**config.mk**
```make
export PLATFORM = ihp-sg13g2
export DESIGN_NAME = ex_mw_elastic_pipe
export DESIGN_NICKNAME = d
export VERILOG_FILES = /design/src/rtl/ex_mw_elastic_pipe.sv
export SDC_FILE = /design/constraint.sdc
export NUM_CORES = 1
export LEC_CHECK = 0
export BUFFER_PORTS_ARGS = -buffer_cell sg13g2_buf_4
export CAP_MARGIN = 10
export CORE_MARGIN = 20
export CORE_UTILIZATION = 50
export DETAILED_ROUTE_END_ITERATION = 8
export PLACE_DENSITY = 0.77
export SETUP_SLACK_MARGIN = 0.05
export SLEW_MARGIN = 25
export SYNTH_ARGS = -nofsm -noshare
export SYNTH_HDL_FRONTEND = slang
export SYNTH_SLANG_ARGS = --single-unit
export TNS_END_PERCENT = 100
```
**constraint.sdc**
```tcl
create_clock -name clock -period 1.6 [get_ports clock]
set_input_delay 0.32 -clock clock [delete_from_list [all_inputs] [get_ports clock]]
set_output_delay 0.32 -clock clock [all_outputs]
set_load 0.005 [all_outputs]
```
**src/rtl/ex_mw_elastic_pipe.sv**
```systemverilog
// EX->MW elastic pipeline register: STAGES valid/ready slots with flush, occupancy and optional bypass lookup.
// Define EX_MW_BYPASS_EN to build the forwarding comparators; otherwise fwd_hit/fwd_data are tied to zero.
module ex_mw_elastic_pipe #(
    parameter int N      = 8,
    parameter int DEST_W = 10,
    parameter int STAGES = 2
) (
    input  logic                          clock,
    input  logic                          reset,
    input  logic                          flush,
    input  logic                          in_valid,
    output logic                          in_ready,
    input  logic [N-1:0]                  Res,
    input  logic                          W_en,
    input  logic [DEST_W-1:0]             dest,
    output logic                          out_valid,
    input  logic                          out_ready,
    output logic [N-1:0]                  Res_reg,
    output logic                          Wen_reg,
    output logic [DEST_W-1:0]             dest_reg,
    output logic [$clog2(STAGES+1)-1:0]   occupancy,
    input  logic [DEST_W-1:0]             lookup_addr,
    output logic                          fwd_hit,
    output logic [N-1:0]                  fwd_data
);

    localparam int OCC_W = $clog2(STAGES + 1);
    localparam int LAST  = STAGES - 1;

    logic [STAGES-1:0] r_valid;
    logic [N-1:0]      r_res  [STAGES];
    logic              r_wen  [STAGES];
    logic [DEST_W-1:0] r_dest [STAGES];
    logic [OCC_W-1:0]  r_occ;

    logic [STAGES-1:0] w_adv;
    logic [STAGES-1:0] w_load;
    logic [STAGES-1:0] w_valid_next;
    logic [N-1:0]      w_src_res  [STAGES];
    logic              w_src_wen  [STAGES];
    logic [DEST_W-1:0] w_src_dest [STAGES];

    function automatic logic [OCC_W-1:0] popcount(input logic [STAGES-1:0] v);
        logic [OCC_W-1:0] c;
        c = '0;
        for (int i = 0; i < STAGES; i++) begin
            c = c + OCC_W'(v[i]);
        end
        return c;
    endfunction

    // Ready ripples back from the output slot so a full pipe still moves when MW consumes.
    assign w_adv[LAST] = r_valid[LAST] & out_ready;
    for (genvar g = 0; g < LAST; g++) begin : g_adv
        assign w_adv[g] = r_valid[g] & (~r_valid[g+1] | w_adv[g+1]);
    end

    assign in_ready = ~flush & (~r_valid[0] | w_adv[0]);

    for (genvar g = 0; g < STAGES; g++) begin : g_slot
        if (g == 0) begin : g_first
            assign w_load[g]     = in_valid & in_ready;
            assign w_src_res[g]  = Res;
            assign w_src_wen[g]  = W_en;
            assign w_src_dest[g] = dest;
        end else begin : g_next
            assign w_load[g]     = w_adv[g-1];
            assign w_src_res[g]  = r_res[g-1];
            assign w_src_wen[g]  = r_wen[g-1];
            assign w_src_dest[g] = r_dest[g-1];
        end
        assign w_valid_next[g] = ~flush & (w_load[g] | (r_valid[g] & ~w_adv[g]));
    end

    always_ff @(posedge clock or posedge reset) begin
        if (reset) begin
            r_valid <= '0;
            r_occ   <= '0;
            for (int i = 0; i < STAGES; i++) begin
                r_res[i]  <= '0;
                r_wen[i]  <= 1'b0;
                r_dest[i] <= '0;
            end
        end else begin
            r_valid <= w_valid_next;
            r_occ   <= popcount(w_valid_next);
            for (int i = 0; i < STAGES; i++) begin
                if (w_load[i] && !flush) begin
                    r_res[i]  <= w_src_res[i];
                    r_wen[i]  <= w_src_wen[i];
                    r_dest[i] <= w_src_dest[i];
                end
            end
        end
    end

    assign out_valid = r_valid[LAST];
    assign Res_reg   = r_res[LAST];
    assign Wen_reg   = r_wen[LAST] & r_valid[LAST];
    assign dest_reg  = r_dest[LAST];
    assign occupancy = r_occ;

`ifdef EX_MW_BYPASS_EN
    logic          w_fwd_hit;
    logic [N-1:0]  w_fwd_data;

    // Scan oldest to youngest so the youngest matching slot wins.
    always_comb begin
        w_fwd_hit  = 1'b0;
        w_fwd_data = '0;
        for (int i = LAST; i >= 0; i--) begin
            if (r_valid[i] && r_wen[i] && (r_dest[i] == lookup_addr)) begin
                w_fwd_hit  = 1'b1;
                w_fwd_data = r_res[i];
            end
        end
    end

    assign fwd_hit  = w_fwd_hit;
    assign fwd_data = w_fwd_data;
`else
    logic w_unused_lookup;
    assign w_unused_lookup = ^lookup_addr;
    assign fwd_hit  = 1'b0;
    assign fwd_data = '0;
`endif

endmodule

```
---- Word-level counts from Yosys, hierarchy flattened ----
Index checks and enable logic that the tools add are counted.
word-level totals
  memory bits (read-only) ................. 0
  bits of input ports ..................... 34
  register bits after elaboration ......... 42
  RAM bits ................................ 0
  output and inout bits ................... 32
  bits in latches ......................... 0
  memories ................................ 0
cells by class
  divide/modulo/power cells ............... 0
  shifts and indexed selects .............. 0
  $add $sub $neg .......................... 1
  bitwise operators ....................... 18
  muxes and demuxes ....................... 0
  reduce and logical (&&, ||, !) cells .... 3
  $lt $le $gt $ge ......................... 0
  $mul .................................... 0
  equality and inequality tests ........... 0
operators with widths
  operator                                count
  1-bit bitwise AND                       9
  1-bit inverter                          5
  1-bit bitwise OR                        4
  1-bit by 1-bit adder with 2-bit output  1
  1-bit logical AND                       2
  1-bit logical NOT                       1

---- Logic depth before layout (Yosys ltp) ----
Gate-level depths: netlist of run 1.
  word-level depth ........................ 9
  mapped depth ............................ 5
  mapped depth without buffers ............ 3

---- Worst setup path after synthesis of run 1 ----
No wires, ideal clock.
  path type ............................... input to register
  start point ............................. in out_ready
  end point ............................... reg r_dest[10] in the netlist's numbering
  setup time .............................. 0.122 ns
  data required time ...................... 1.478 ns
  data arrival time ....................... 0.872 ns
  setup slack ............................. 0.606 ns
  cell stages on the path ................. 5
  cells stage by stage .................... nand3b_1 -> nand3b_1 -> buf_8 -> buf_16 -> mux2_1
on the way
  word-level cells in the longest chain between the ends .. 7
ends and longest elaborated chain
  what                             RTL line  text
  from (decl)                      17        input logic out_ready,
  1-bit bitwise AND                53        assign w_adv[LAST] = r_valid[LAST] & out_ready;
  1-bit bitwise OR                 55        assign w_adv[g] = r_valid[g] & (~r_valid[g+1] | w_adv[g+1]);
  1-bit bitwise AND                55
  1-bit bitwise OR                 58        assign in_ready = ~flush & (~r_valid[0] | w_adv[0]);
  1-bit bitwise AND                58
  1-bit bitwise AND                62        assign w_load[g] = in_valid & in_ready;
  1-bit logical AND                88        if (w_load[i] && !flush) begin
  to (signal, indexed assignment)  91        r_dest[i] <= w_src_dest[i];
  to (decl)                        33        logic [DEST_W-1:0] r_dest [STAGES];
Every way passes these cells.
A chain may end at the register's enable or synchronous reset.

---- Worst setup path after layout of run 1 ----
  start point ............................. reg r_valid[0]
  end point ............................... reg r_wen[1] in the netlist's numbering
on the way
  word-level cells in the longest chain between the ends .. 5
  elaborated cells between the ends (all ways) .. 6
  classes of those cells .................. 5 x bitwise; 1 x reduce/logical
ends and longest elaborated chain
  what                                                 RTL line  text
  from (decl)                                          30        logic [STAGES-1:0] r_valid;
  from (signal assigned)                               85        r_valid <= w_valid_next;
  1-bit bitwise AND or 1-bit inverter (tied branches)  55, 58
  1-bit bitwise OR *                                   58
  1-bit bitwise AND *                                  58
  1-bit bitwise AND *                                  62
  1-bit logical AND *                                  88
  to (signal, indexed assignment)                      90        r_wen[i] <= w_src_wen[i];
  to (decl)                                            32        logic r_wen [STAGES];
Every way passes the cells marked *; elsewhere a longest branch is shown, timed or not.

==> impl_metrics.py, run 1 <==
metrics = {
    "run_status": {
        "status": "finished, final reports clean",
    },
    "die": {
        "num_rows": 20,
        "dieHeight_um": 121,
        "fp.dieW_um": 121,
        "tap_cells": 0,
        "die_area_um2": 14600,
        "core_area_um2": 6060,
        "io_pins": 66,
        "start_util_pct": 53.7,
    },
    "sta": {
        "worst_pin_slew_ns": 0.472,
        "timing.fmax_mhz": 795,
        "setup_violations": 0,
        "drv_fanout": 0,
        "fin_crit_sh_pct": 78.6,
        "hold_slack_ns": 0.245,
        "finalClockSkew_ns": 0.00147,
        "final_hold_viol_count": 0,
        "rsz0062_at_grt": "false",
        "setup_ws_ns": 0.342,
        "fin_tns_setup_ns": 0,
        "fin_crit_ns": 1.26,
        "maxSlewViolCount": 0,
        "max_slew_margin_pct": 81.2,
    },
    "power": {
        "pwr-share-comb_pct": 14.9,
        "clkPwrFrac_pct": 17.2,
        "cellLeakagePower_nw": 164,
        "seq_power_share_pct": 68.0,
        "p_int_mw": 2.18,
        "peakVddDrop_uv": 3250,
        "netSwitchingPower_uw": 405,
        "powerDensity_nw_per_um2": 655,
        "swShare_pct": 15.7,
    },
    "yosys": {
        "synth.avg_cell_area_um2": 24.8,
        "synth_top_area_cell": "dfrbpq_1",
        "synthesis.area_um2": 3250,
        "synth.area.top_cells": "dfrbpq_1 (63%), mux2_1 (16%), buf_1 (6.0%)",
        "ys_seq_elements": 42,
        "seq_area_frac_synth_pct": 63.3,
        "ys_warn_count": 1,
        "ys.flop_type": "dfrbpq_1",
        "syn_inst": 131,
        "ys_types": 19,
        "synth_common_cells": "dfrbpq_1 (42), mux2_1 (29), buf_1 (27)",
        "synth_most_common_cell": "dfrbpq_1",
        "synth_top_area_share_pct": 63.3,
    },
    "finish": {
        "nNetsFinal": 211,
        "syn2layout_area_growth_pct": 21.4,
        "drive_gt1_share_pct": 39.2,
        "diodes": 0,
    },
    "placed_design": {
        "gp_congestion": 0.551,
        "dp_slack_ns": 0.150,
        "numPortBuffers": 46,
        "hpwl_um": 4090,
    },
    "routing": {
        "ant_nets": 0,
        "num_vias": 1002,
        "first_pass_iters": 4,
        "route.metal4.wl_um": 52,
        "metal2_length_um": 2580,
        "drc": 0,
        "wl_per_cell_um": 28.0,
        "initialDrtViolationCount": 32,
        "wl_metal3_um": 2430,
        "wirelength_um": 5060,
        "routed_via_density": 5.54,
    },
    "worst_hold_path": {
        "hold_class": "in2reg",
    },
    "clock_network": {
        "cts_made_buffers": 9,
        "cts.repair.resized": 0,
        "postCtsHoldBufs": 0,
        "htree_levels": 3,
        "clockBufferDepth": 2,
        "cts_tree": "built",
        "cts-root-buf": "buf_4",
        "clk_latency_ns": 0.22,
        "clk_pin_slew_ns": 0.04,
        "cts_setup_buffers": 0,
        "cts_num_sinks": 42,
    },
    "critical_path": {
        "cp-startpoint": "r_valid[0]$_DFF_PP0_",
        "required_ns": 1.71,
        "critPathArrivalTime_ns": 1.37,
        "path_class": "reg2reg",
        "cp_max_fo": 8,
        "startpoint_type": "flop",
        "r2r_setup_slack_ns": 0.34,
        "reg2reg_depth": 4,
        "worstSetupEndpointType": "flop",
        "r2r_start": "r_valid[0]$_DFF_PP0_",
        "r2r_end": "r_wen[1]$_DFFE_PP0P_",
        "worst_setup_path_endpoint": "r_wen[1]$_DFFE_PP0P_",
    },
    "grt": {
        "grt_pass1_vias": 1126,
        "grt.total_usage_pct": 5.16,
        "antenna_found_initial": 0,
        "grt_overflow_total": 0,
        "grt_pass1_wl_um": 7650,
        "grt_start_max_net_pins": 9,
    },
    "job": {
        "maxCapViolCount": 0,
    },
}
## cells by family (layout without fill, tap and decap cells)
family | count (synthesis) | in the layout | share of synthesized area [%]
AND/OR/NAND/NOR | 12 | 12 | 3.68
XOR/XNOR | 1 | 1 | 0.446
other | 1 | 9 | 0.223
flip-flops | 42 | 42 | 63.3
multiplexers | 38 | 38 | 21.7
buffers and inverters | 34 | 76 | 9.82
AO/OA/AOI/OAI | 3 | 3 | 0.837
## cell usage in the layout (no fill, tap or decap)
cell,count
nand3b_1,2
mux2_2,9
mux2_1,29
buf_1,7
buf_8,1
nor2_1,4
dfrbpq_1,42
o21ai_1,1
inv_1,9
xor2_1,1
nor2b_1,2
nor3_2,1
nor2b_2,1
tielo,9
nor3_1,1
and2_1,1
buf_4,55
a21oi_1,2
buf_2,4
## area by class of cell
cell class | count | area (µm²)
repair buffers | 58 | 778
flip-flops and latches | 42 | 2060
fillers | 284 | 2110
clock buffers | 9 | 131
tie cells | 9 | 65.3
multi-input cells | 54 | 867
clock inverters | 6 | 32.7
inverters | 3 | 16.3
## critical path, stage by stage (launching register included)
cell and delay, ns:
dfrbpq_1 0.23, nand3b_1 0.11, nand3b_1 0.42, buf_2 0.23, mux2_2 0.16
## per-layer routing
layer | part of all wire [%] | global-route usage (%) | vias up
Metal1 | - | - | 536
Metal2 | 51 | 12.3 | 456
Metal3 | 48 | 8.73 | 10
Metal4 | 1.0 | 0 | 0
Metal5 | 0 | 0 | -
## worst min-delay path by stage
stage,startpoint,to,slack (ns),cells past startpoint
after floorplan,Res_reg[0]$_DFFE_PP0P_,Res_reg[0]$_DFFE_PP0P_,0.30,1
after global placement,r_dest[17]$_DFFE_PP0P_,dest_reg[7]$_DFFE_PP0P_,0.30,1
after detailed placement,r_res[13]$_DFFE_PP0P_,Res_reg[5]$_DFFE_PP0P_,0.31,1
after CTS,flush,occupancy[1]$_DFF_PP0_,0.23,2
after global routing,flush,occupancy[1]$_DFF_PP0_,0.22,2
final,flush,occupancy[1]$_DFF_PP0_,0.24,2
## stage by stage
step	util (%)	cells	power [mW]	area, µm²
after floorplan	-	139	1.97	3310
after global placement	62.5	166	2.16	3780
after detailed placement	62.5	166	2.17	3780
after CTS	65.1	181	2.62	3950
after global routing	65.1	181	2.69	3950
final	65.1	181	2.59	3950
## power by group through the flow
stage               registers [mW]  clock network (mW)  logic, mW
finish                        1.76               0.444      0.384
CTS                           1.76               0.461      0.396
detailed placement            1.78                   0      0.393
global route                  1.78               0.498      0.418
floorplan                     1.74                   0      0.232
global placement              1.77                   0      0.386
No activity file was read; power rests on OpenSTA's default activity.
==> run 2, diff against run 1 <==
--- a/config.mk
+++ b/config.mk
@@ -5,12 +5,14 @@
 export SDC_FILE = /design/constraint.sdc
 export NUM_CORES = 1
 export LEC_CHECK = 0
+export ABC_AREA = 1
 export BUFFER_PORTS_ARGS = -buffer_cell sg13g2_buf_4
 export CAP_MARGIN = 10
+export CORE_ASPECT_RATIO = 1.75
 export CORE_MARGIN = 20
-export CORE_UTILIZATION = 50
+export CORE_UTILIZATION = 46
 export DETAILED_ROUTE_END_ITERATION = 8
-export PLACE_DENSITY = 0.77
+export PLACE_DENSITY = 0.74
 export SETUP_SLACK_MARGIN = 0.05
 export SLEW_MARGIN = 25
 export SYNTH_ARGS = -nofsm -noshare
==> constraint.sdc (replaced) <==
create_clock -name clock -period 1 [get_ports clock]
set_input_delay 0.2 -clock clock [delete_from_list [all_inputs] [get_ports clock]]
set_output_delay 0.2 -clock clock [all_outputs]
set_load 0.005 [all_outputs]
==> run 2 against run 1 <==
Via count increased by 40%. First-iteration DRC count increased by 91%. Total power increased by 52%. Worst hold slack got worse by 0.11 ns. Critical path depth unchanged. Sequential power increased by 53%. Final cell count increased by 55%. Critical path type is now reg2out. Combinational power increased by 37%. Clock-buffer cell count unchanged. Register-to-register slack got worse by 0.24 ns. Non-clock buffer count increased by 22. Clock power increased by 57%.
==> impl_metrics.py, run 2 <==
metrics = {
    "run_status": {
        "status": "finished, final reports clean",
    },
    "critical_path": {
        "r2r_end": "occupancy[0]$_DFF_PP0_",
        "path_class": "reg2out",
        "r2r_start": "r_valid[1]$_DFF_PP0_",
        "critical_path.max_stage_delay_ns": 0.20,
        "critPathArrivalTime_ns": 0.77,
        "worst_path_max_delay_cell": "dfrbpq_2",
        "worstSetupEndpointType": "output pin",
        "cp.depth": 4,
        "cp_cell_sequence": "nand3_1, buf_2, and2_1, buf_4",
        "startpoint_type": "flop",
        "critPathTopFamily": "flip-flops",
        "crit_buf_inv": 2,
        "required_ns": 0.80,
        "reg2reg_depth": 8,
        "cp_max_fo": 3,
        "r2r_setup_slack_ns": 0.10,
    },
    "finish": {
        "syn2layout_area_growth_pct": 27.5,
        "final_cell_mix": "buf_4 (57), nand2_1 (51), dfrbpq_1 (40)",
        "final_common_cell": "buf_4",
        "fin_cells": 280,
        "diodes": 0,
        "nNetsFinal": 310,
        "stdcell_area_um2": 4480,
        "drive_gt1_share_pct": 31.8,
    },
    "routing": {
        "routed_via_density": 5.03,
        "route.metal4.wl_um": 92,
        "wl_per_cell_um": 20.5,
        "drc": 0,
        "num_vias": 1407,
        "metal2_length_um": 3360,
        "wirelength_um": 5750,
        "first_pass_iters": 4,
        "ant_nets": 0,
        "wl_metal3_um": 2300,
        "initialDrtViolationCount": 61,
    },
    "yosys": {
        "synth_top_area_share_pct": 58.5,
        "ys_warn_count": 1,
        "synth.avg_cell_area_um2": 16.2,
        "ys.flop_type": "dfrbpq_1",
        "synth_most_common_cell": "nand2_1",
        "ys_types": 16,
        "synth_top_area_cell": "dfrbpq_1",
        "synth_common_cells": "nand2_1 (52), dfrbpq_1 (42), buf_1 (33)",
        "synth.area.top_cells": "dfrbpq_1 (59%), nand2_1 (11%), buf_1 (6.8%)",
        "syn_inst": 217,
        "synthesis.area_um2": 3520,
        "seq_area_frac_synth_pct": 58.5,
        "ys_seq_elements": 42,
    },
    "placed_design": {
        "gp_congestion": 0.513,
        "place_area_um2": 4240,
        "numPortBuffers": 46,
        "dp_cells": 258,
        "hpwl_um": 4630,
    },
    "die": {
        "fp.dieW_um": 106,
        "die_area_um2": 16500,
        "dieHeight_um": 156,
        "io_pins": 66,
        "num_rows": 29,
        "tap_cells": 0,
        "start_util_pct": 48.8,
        "core_area_um2": 7210,
    },
    "power": {
        "cellLeakagePower_nw": 202,
        "powerDensity_nw_per_um2": 874,
        "peakVddDrop_uv": 8910,
    },
    "clock_network": {
        "cts_made_buffers": 9,
        "cts_tree": "built",
        "cts_num_sinks": 42,
        "htree_levels": 3,
        "postCtsHoldBufs": 0,
        "clk_pin_slew_ns": 0.04,
        "cts-root-buf": "buf_4",
        "clk_latency_ns": 0.22,
        "clockBufferDepth": 2,
    },
    "grt": {
        "antenna_found_initial": 0,
        "grt_pass1_vias": 1489,
        "grt_pass1_wl_um": 9260,
        "grt_start_max_net_pins": 9,
        "grt.total_usage_pct": 5.37,
        "grt_overflow_total": 0,
    },
    "sta": {
        "fin_crit_ns": 0.967,
        "finalClockSkew_ns": 0.00607,
        "maxSlewViolCount": 0,
        "setup_violations": 0,
        "worst_pin_slew_ns": 0.157,
        "drv_fanout": 0,
        "timing.fmax_mhz": 1030,
        "max_slew_margin_pct": 93.7,
        "fin_crit_sh_pct": 96.7,
        "rsz0062_at_grt": "true",
        "final_hold_viol_count": 0,
    },
    "worst_hold_path": {
        "min_path_cells": 2,
        "min_to": "r_valid[1]$_DFF_PP0_",
        "hold_start": "flush",
        "hold_class": "in2reg",
    },
    "job": {
        "maxCapViolCount": 0,
    },
}
==> run 2: changes by cell type after synthesis, sizes merged, moves of 2 or more <==
cell	before	now
inv	3	26
buf	31	40
mux2	38	0
nor2	4	0
nor2b	3	0
o21ai	1	19
nand2	0	63
nand4	0	20
nor3	2	0
nand3b	2	0
nand3	0	3
==> run 2: kinds of logic (layout without fill, tap and decap cells) <==
kind of cell / after synthesis / in the layout / synth area share [%]
other: 1 / 9 / 0.206
AO/OA/AOI/OAI: 20 / 20 / 5.16
flip-flops: 42 / 42 / 58.5
AND/OR/NAND/NOR: 88 / 88 / 21.6
buffers and inverters: 66 / 121 / 14.5
==> run 2: cell type report <==
class,count,area (µm²)
clock buffer,9,131
clock inverter,6,32.7
fill,377,2730
inverter,26,147
multi-input combinational,108,945
sequential,42,2060
tie,9,65.3
timing repair buffer,80,1100
==> run 2: worst max path at each step <==
stage                         startpoint                endpoint
floorplan                      out_ready  r_dest[10]$_DFFE_PP0P_
global placement               out_ready   r_res[14]$_DFFE_PP0P_
detailed placement             out_ready  Res_reg[5]$_DFFE_PP0P_
CTS                 r_valid[0]$_DFF_PP0_                in_ready
global route        r_valid[1]$_DFF_PP0_                in_ready
finish              r_valid[1]$_DFF_PP0_                in_ready
==> run 2: routing by layer <==
layer | GRT usage, % | share of wire [%] | vias up
Metal5 | 0 | 0 | -
Metal4 | 0 | 1.6 | 0
Metal3 | 7.48 | 40 | 17
Metal2 | 14.9 | 58 | 583
Metal1 | - | - | 807
==> run 2: what timing repair did <==
action                                  in CTS  in global routing
pin swaps                                    0                  1
gates resized for setup                      2                  5
setup buffers                                3                  4
endpoints found under the hold margin        0                  0
endpoints found under the setup margin       8                 22
==> run 2: through the flow <==
step | utilization (%) | power (mW) | worst slack [ns] | setup TNS, ns | hold WS [ns]
6_report | 62.2 | 3.92 | 0.0327 | 0 | 0.139
5_1_grt | 62.2 | 4.09 | -0.0279 | -0.0279 | 0.121
4_1_cts | 61.5 | 3.95 | 0.000513 | 0 | 0.131
3_5_place_dp | 58.8 | 3.25 | -0.0903 | -0.442 | 0.279
3_3_place_gp | 58.7 | 3.23 | -0.00412 | -0.00412 | 0.276
2_1_floorplan | - | 2.97 | 0.203 | 0 | 0.265
==> run 2: where the power goes <==
group / internal (mW) / switching (mW)
clock: 0.348 / 0.349
sequential: 2.60 / 0.0935
combinational: 0.319 / 0.207
total: 3.27 / 0.650
==> run 3, diff against run 2 <==
--- a/config.mk
+++ b/config.mk
@@ -8,11 +8,11 @@
 export ABC_AREA = 1
 export BUFFER_PORTS_ARGS = -buffer_cell sg13g2_buf_4
 export CAP_MARGIN = 10
-export CORE_ASPECT_RATIO = 1.75
+export CORE_ASPECT_RATIO = 1.5
 export CORE_MARGIN = 20
 export CORE_UTILIZATION = 46
 export DETAILED_ROUTE_END_ITERATION = 8
-export PLACE_DENSITY = 0.74
+export PLACE_DENSITY = 0.77
 export SETUP_SLACK_MARGIN = 0.05
 export SLEW_MARGIN = 25
 export SYNTH_ARGS = -nofsm -noshare
==> run 3 against run 2 <==
Non-clock buffer count up 3. Combinational power increased by 2%. Via count up 0.36%. Final cell count is 1.1% higher. First-iteration DRC count increased by 3.3%. Wire length rose by 1.7%. Global-route usage decreased by 0.099 points. Sequential power barely moved. Total power up 0.17%. Clock skew down 0.0022 ns. Largest cell class unchanged. Worst hold slack worse by 0.014 ns.
==> impl_metrics.py, run 3 (same netlist as run 2, synthesis figures left out) <==
metrics = {
    "grt": {
        "grt_pass1_vias": 1454,
        "antenna_found_initial": 0,
        "grt_pass1_wl_um": 9010,
        "grt.total_usage_pct": 5.28,
        "grt_overflow_total": 0,
        "grt_start_max_net_pins": 9,
    },
    "worst_hold_path": {
        "hold_start": "flush",
        "hold_class": "in2reg",
        "min_path_cells": 2,
        "min_to": "r_valid[1]$_DFF_PP0_",
    },
    "die": {
        "start_util_pct": 48.5,
        "core_area_um2": 7250,
        "dieHeight_um": 147,
        "fp.dieW_um": 111,
        "io_pins": 66,
        "die_area_um2": 16400,
        "num_rows": 27,
        "tap_cells": 0,
    },
    "routing": {
        "ant_nets": 0,
        "wirelength_um": 5850,
        "wl_metal3_um": 2280,
        "route.metal4.wl_um": 78,
        "num_vias": 1412,
        "metal2_length_um": 3490,
        "first_pass_iters": 4,
        "routed_via_density": 4.99,
        "wl_per_cell_um": 20.7,
        "initialDrtViolationCount": 63,
        "drc": 0,
    },
    "placed_design": {
        "hpwl_um": 4740,
        "dp_slack_ns": 0.0564,
        "gp_congestion": 0.517,
        "numPortBuffers": 46,
    },
    "run_status": {
        "status": "finished, final reports clean",
    },
    "critical_path": {
        "worstSetupEndpointType": "output pin",
        "r2r_start": "r_valid[1]$_DFF_PP0_",
        "r2r_end": "dest_reg[3]$_DFFE_PP0P_",
        "startpoint_type": "flop",
        "reg2reg_depth": 8,
        "r2r_setup_slack_ns": 0.10,
        "required_ns": 0.80,
        "path_class": "reg2out",
        "cp-startpoint": "r_valid[1]$_DFF_PP0_",
        "cp_max_fo": 2,
        "critPathArrivalTime_ns": 0.74,
    },
    "sta": {
        "drv_fanout": 0,
        "rsz0062_at_grt": "true",
        "timing.fmax_mhz": 1060,
        "setup_ws_ns": 0.0565,
        "max_slew_margin_pct": 91.6,
        "fin_crit_sh_pct": 94.3,
        "setup_violations": 0,
        "fin_tns_setup_ns": 0,
        "finalClockSkew_ns": 0.00389,
        "worst_pin_slew_ns": 0.211,
        "fin_crit_ns": 0.943,
        "maxSlewViolCount": 0,
        "final_hold_viol_count": 0,
    },
    "power": {
        "cellLeakagePower_nw": 202,
        "powerDensity_nw_per_um2": 871,
        "pwr-share-comb_pct": 13.6,
        "peakVddDrop_uv": 7900,
        "swShare_pct": 16.7,
        "netSwitchingPower_uw": 656,
        "p_int_mw": 3.27,
        "seq_power_share_pct": 68.6,
        "clkPwrFrac_pct": 17.7,
    },
    "clock_network": {
        "cts_made_buffers": 9,
        "cts-root-buf": "buf_4",
        "clk_pin_slew_ns": 0.04,
        "htree_levels": 3,
        "cts_tree": "built",
        "clk_latency_ns": 0.22,
        "postCtsHoldBufs": 0,
        "cts_num_sinks": 42,
        "clockBufferDepth": 2,
    },
    "finish": {
        "nNetsFinal": 313,
        "diodes": 0,
        "final_common_cell": "buf_4",
        "drive_gt1_share_pct": 32.5,
        "final_cell_mix": "buf_4 (61), nand2_1 (51), dfrbpq_1 (40)",
        "syn2layout_area_growth_pct": 28.1,
    },
    "job": {
        "maxCapViolCount": 0,
    },
}
-- run 3: worst max-delay path, stage by stage (launching register included) --
cell and delay, ns:
dfrbpq_2 0.19, nand3_1 0.09, buf_2 0.09, and2_1 0.07, buf_4 0.07
-- run 3: per-layer routing --
metal,up-vias,part of all wire [%],global-route usage (%)
Metal5,-,0,0
Metal4,0,1.3,0
Metal3,16,39,7.56
Metal2,582,60,14.4
Metal1,814,-,-
-- run 3: power groups by stage --
stage | Combinational [mW] | Sequential [mW] | Clock, mW
floorplan | 0.288 | 2.68 | 0
global placement | 0.500 | 2.72 | 0
detailed placement | 0.512 | 2.72 | 0
CTS | 0.518 | 2.70 | 0.718
global route | 0.600 | 2.71 | 0.766
finish | 0.535 | 2.69 | 0.697
-- run 3: area by class of cell --
type	count	area [µm²]
clock buffer	9	131
clock inverter	6	32.7
fill	383	2750
inverter	26	147
multi-input combinational	108	945
sequential	42	2060
tie	9	65.3
timing repair buffer	83	1120
-- run 3: worst max-delay path by stage --
stage / end / cells after the start
2_1_floorplan: r_dest[10]$_DFFE_PP0P_ / 8
3_3_place_gp: Res_reg[4]$_DFFE_PP0P_ / 6
3_5_place_dp: dest_reg[9]$_DFFE_PP0P_ / 6
4_1_cts: in_ready / 4
5_1_grt: in_ready / 4
6_report: in_ready / 4
-- run 3: timing repair --
| item | CTS | global route |
|---|---|---|
| setup buffers | 5 | 3 |
| resized for setup | 2 | 21 |
| pin swaps | 1 | 2 |
| endpoints found under the setup margin | 1 | 33 |
-- run 3: metrics by stage --
step	hold slack, ns	cell area, µm²	utilization [%]	instances	power, mW
4_1_cts	0.115	4350	60.0	280	3.93
3_3_place_gp	0.276	4150	57.2	260	3.22
3_5_place_dp	0.278	4150	57.2	260	3.23
6_report	0.125	4500	62.1	283	3.92
2_1_floorplan	0.265	3580	-	225	2.97
5_1_grt	0.104	4500	62.1	283	4.08
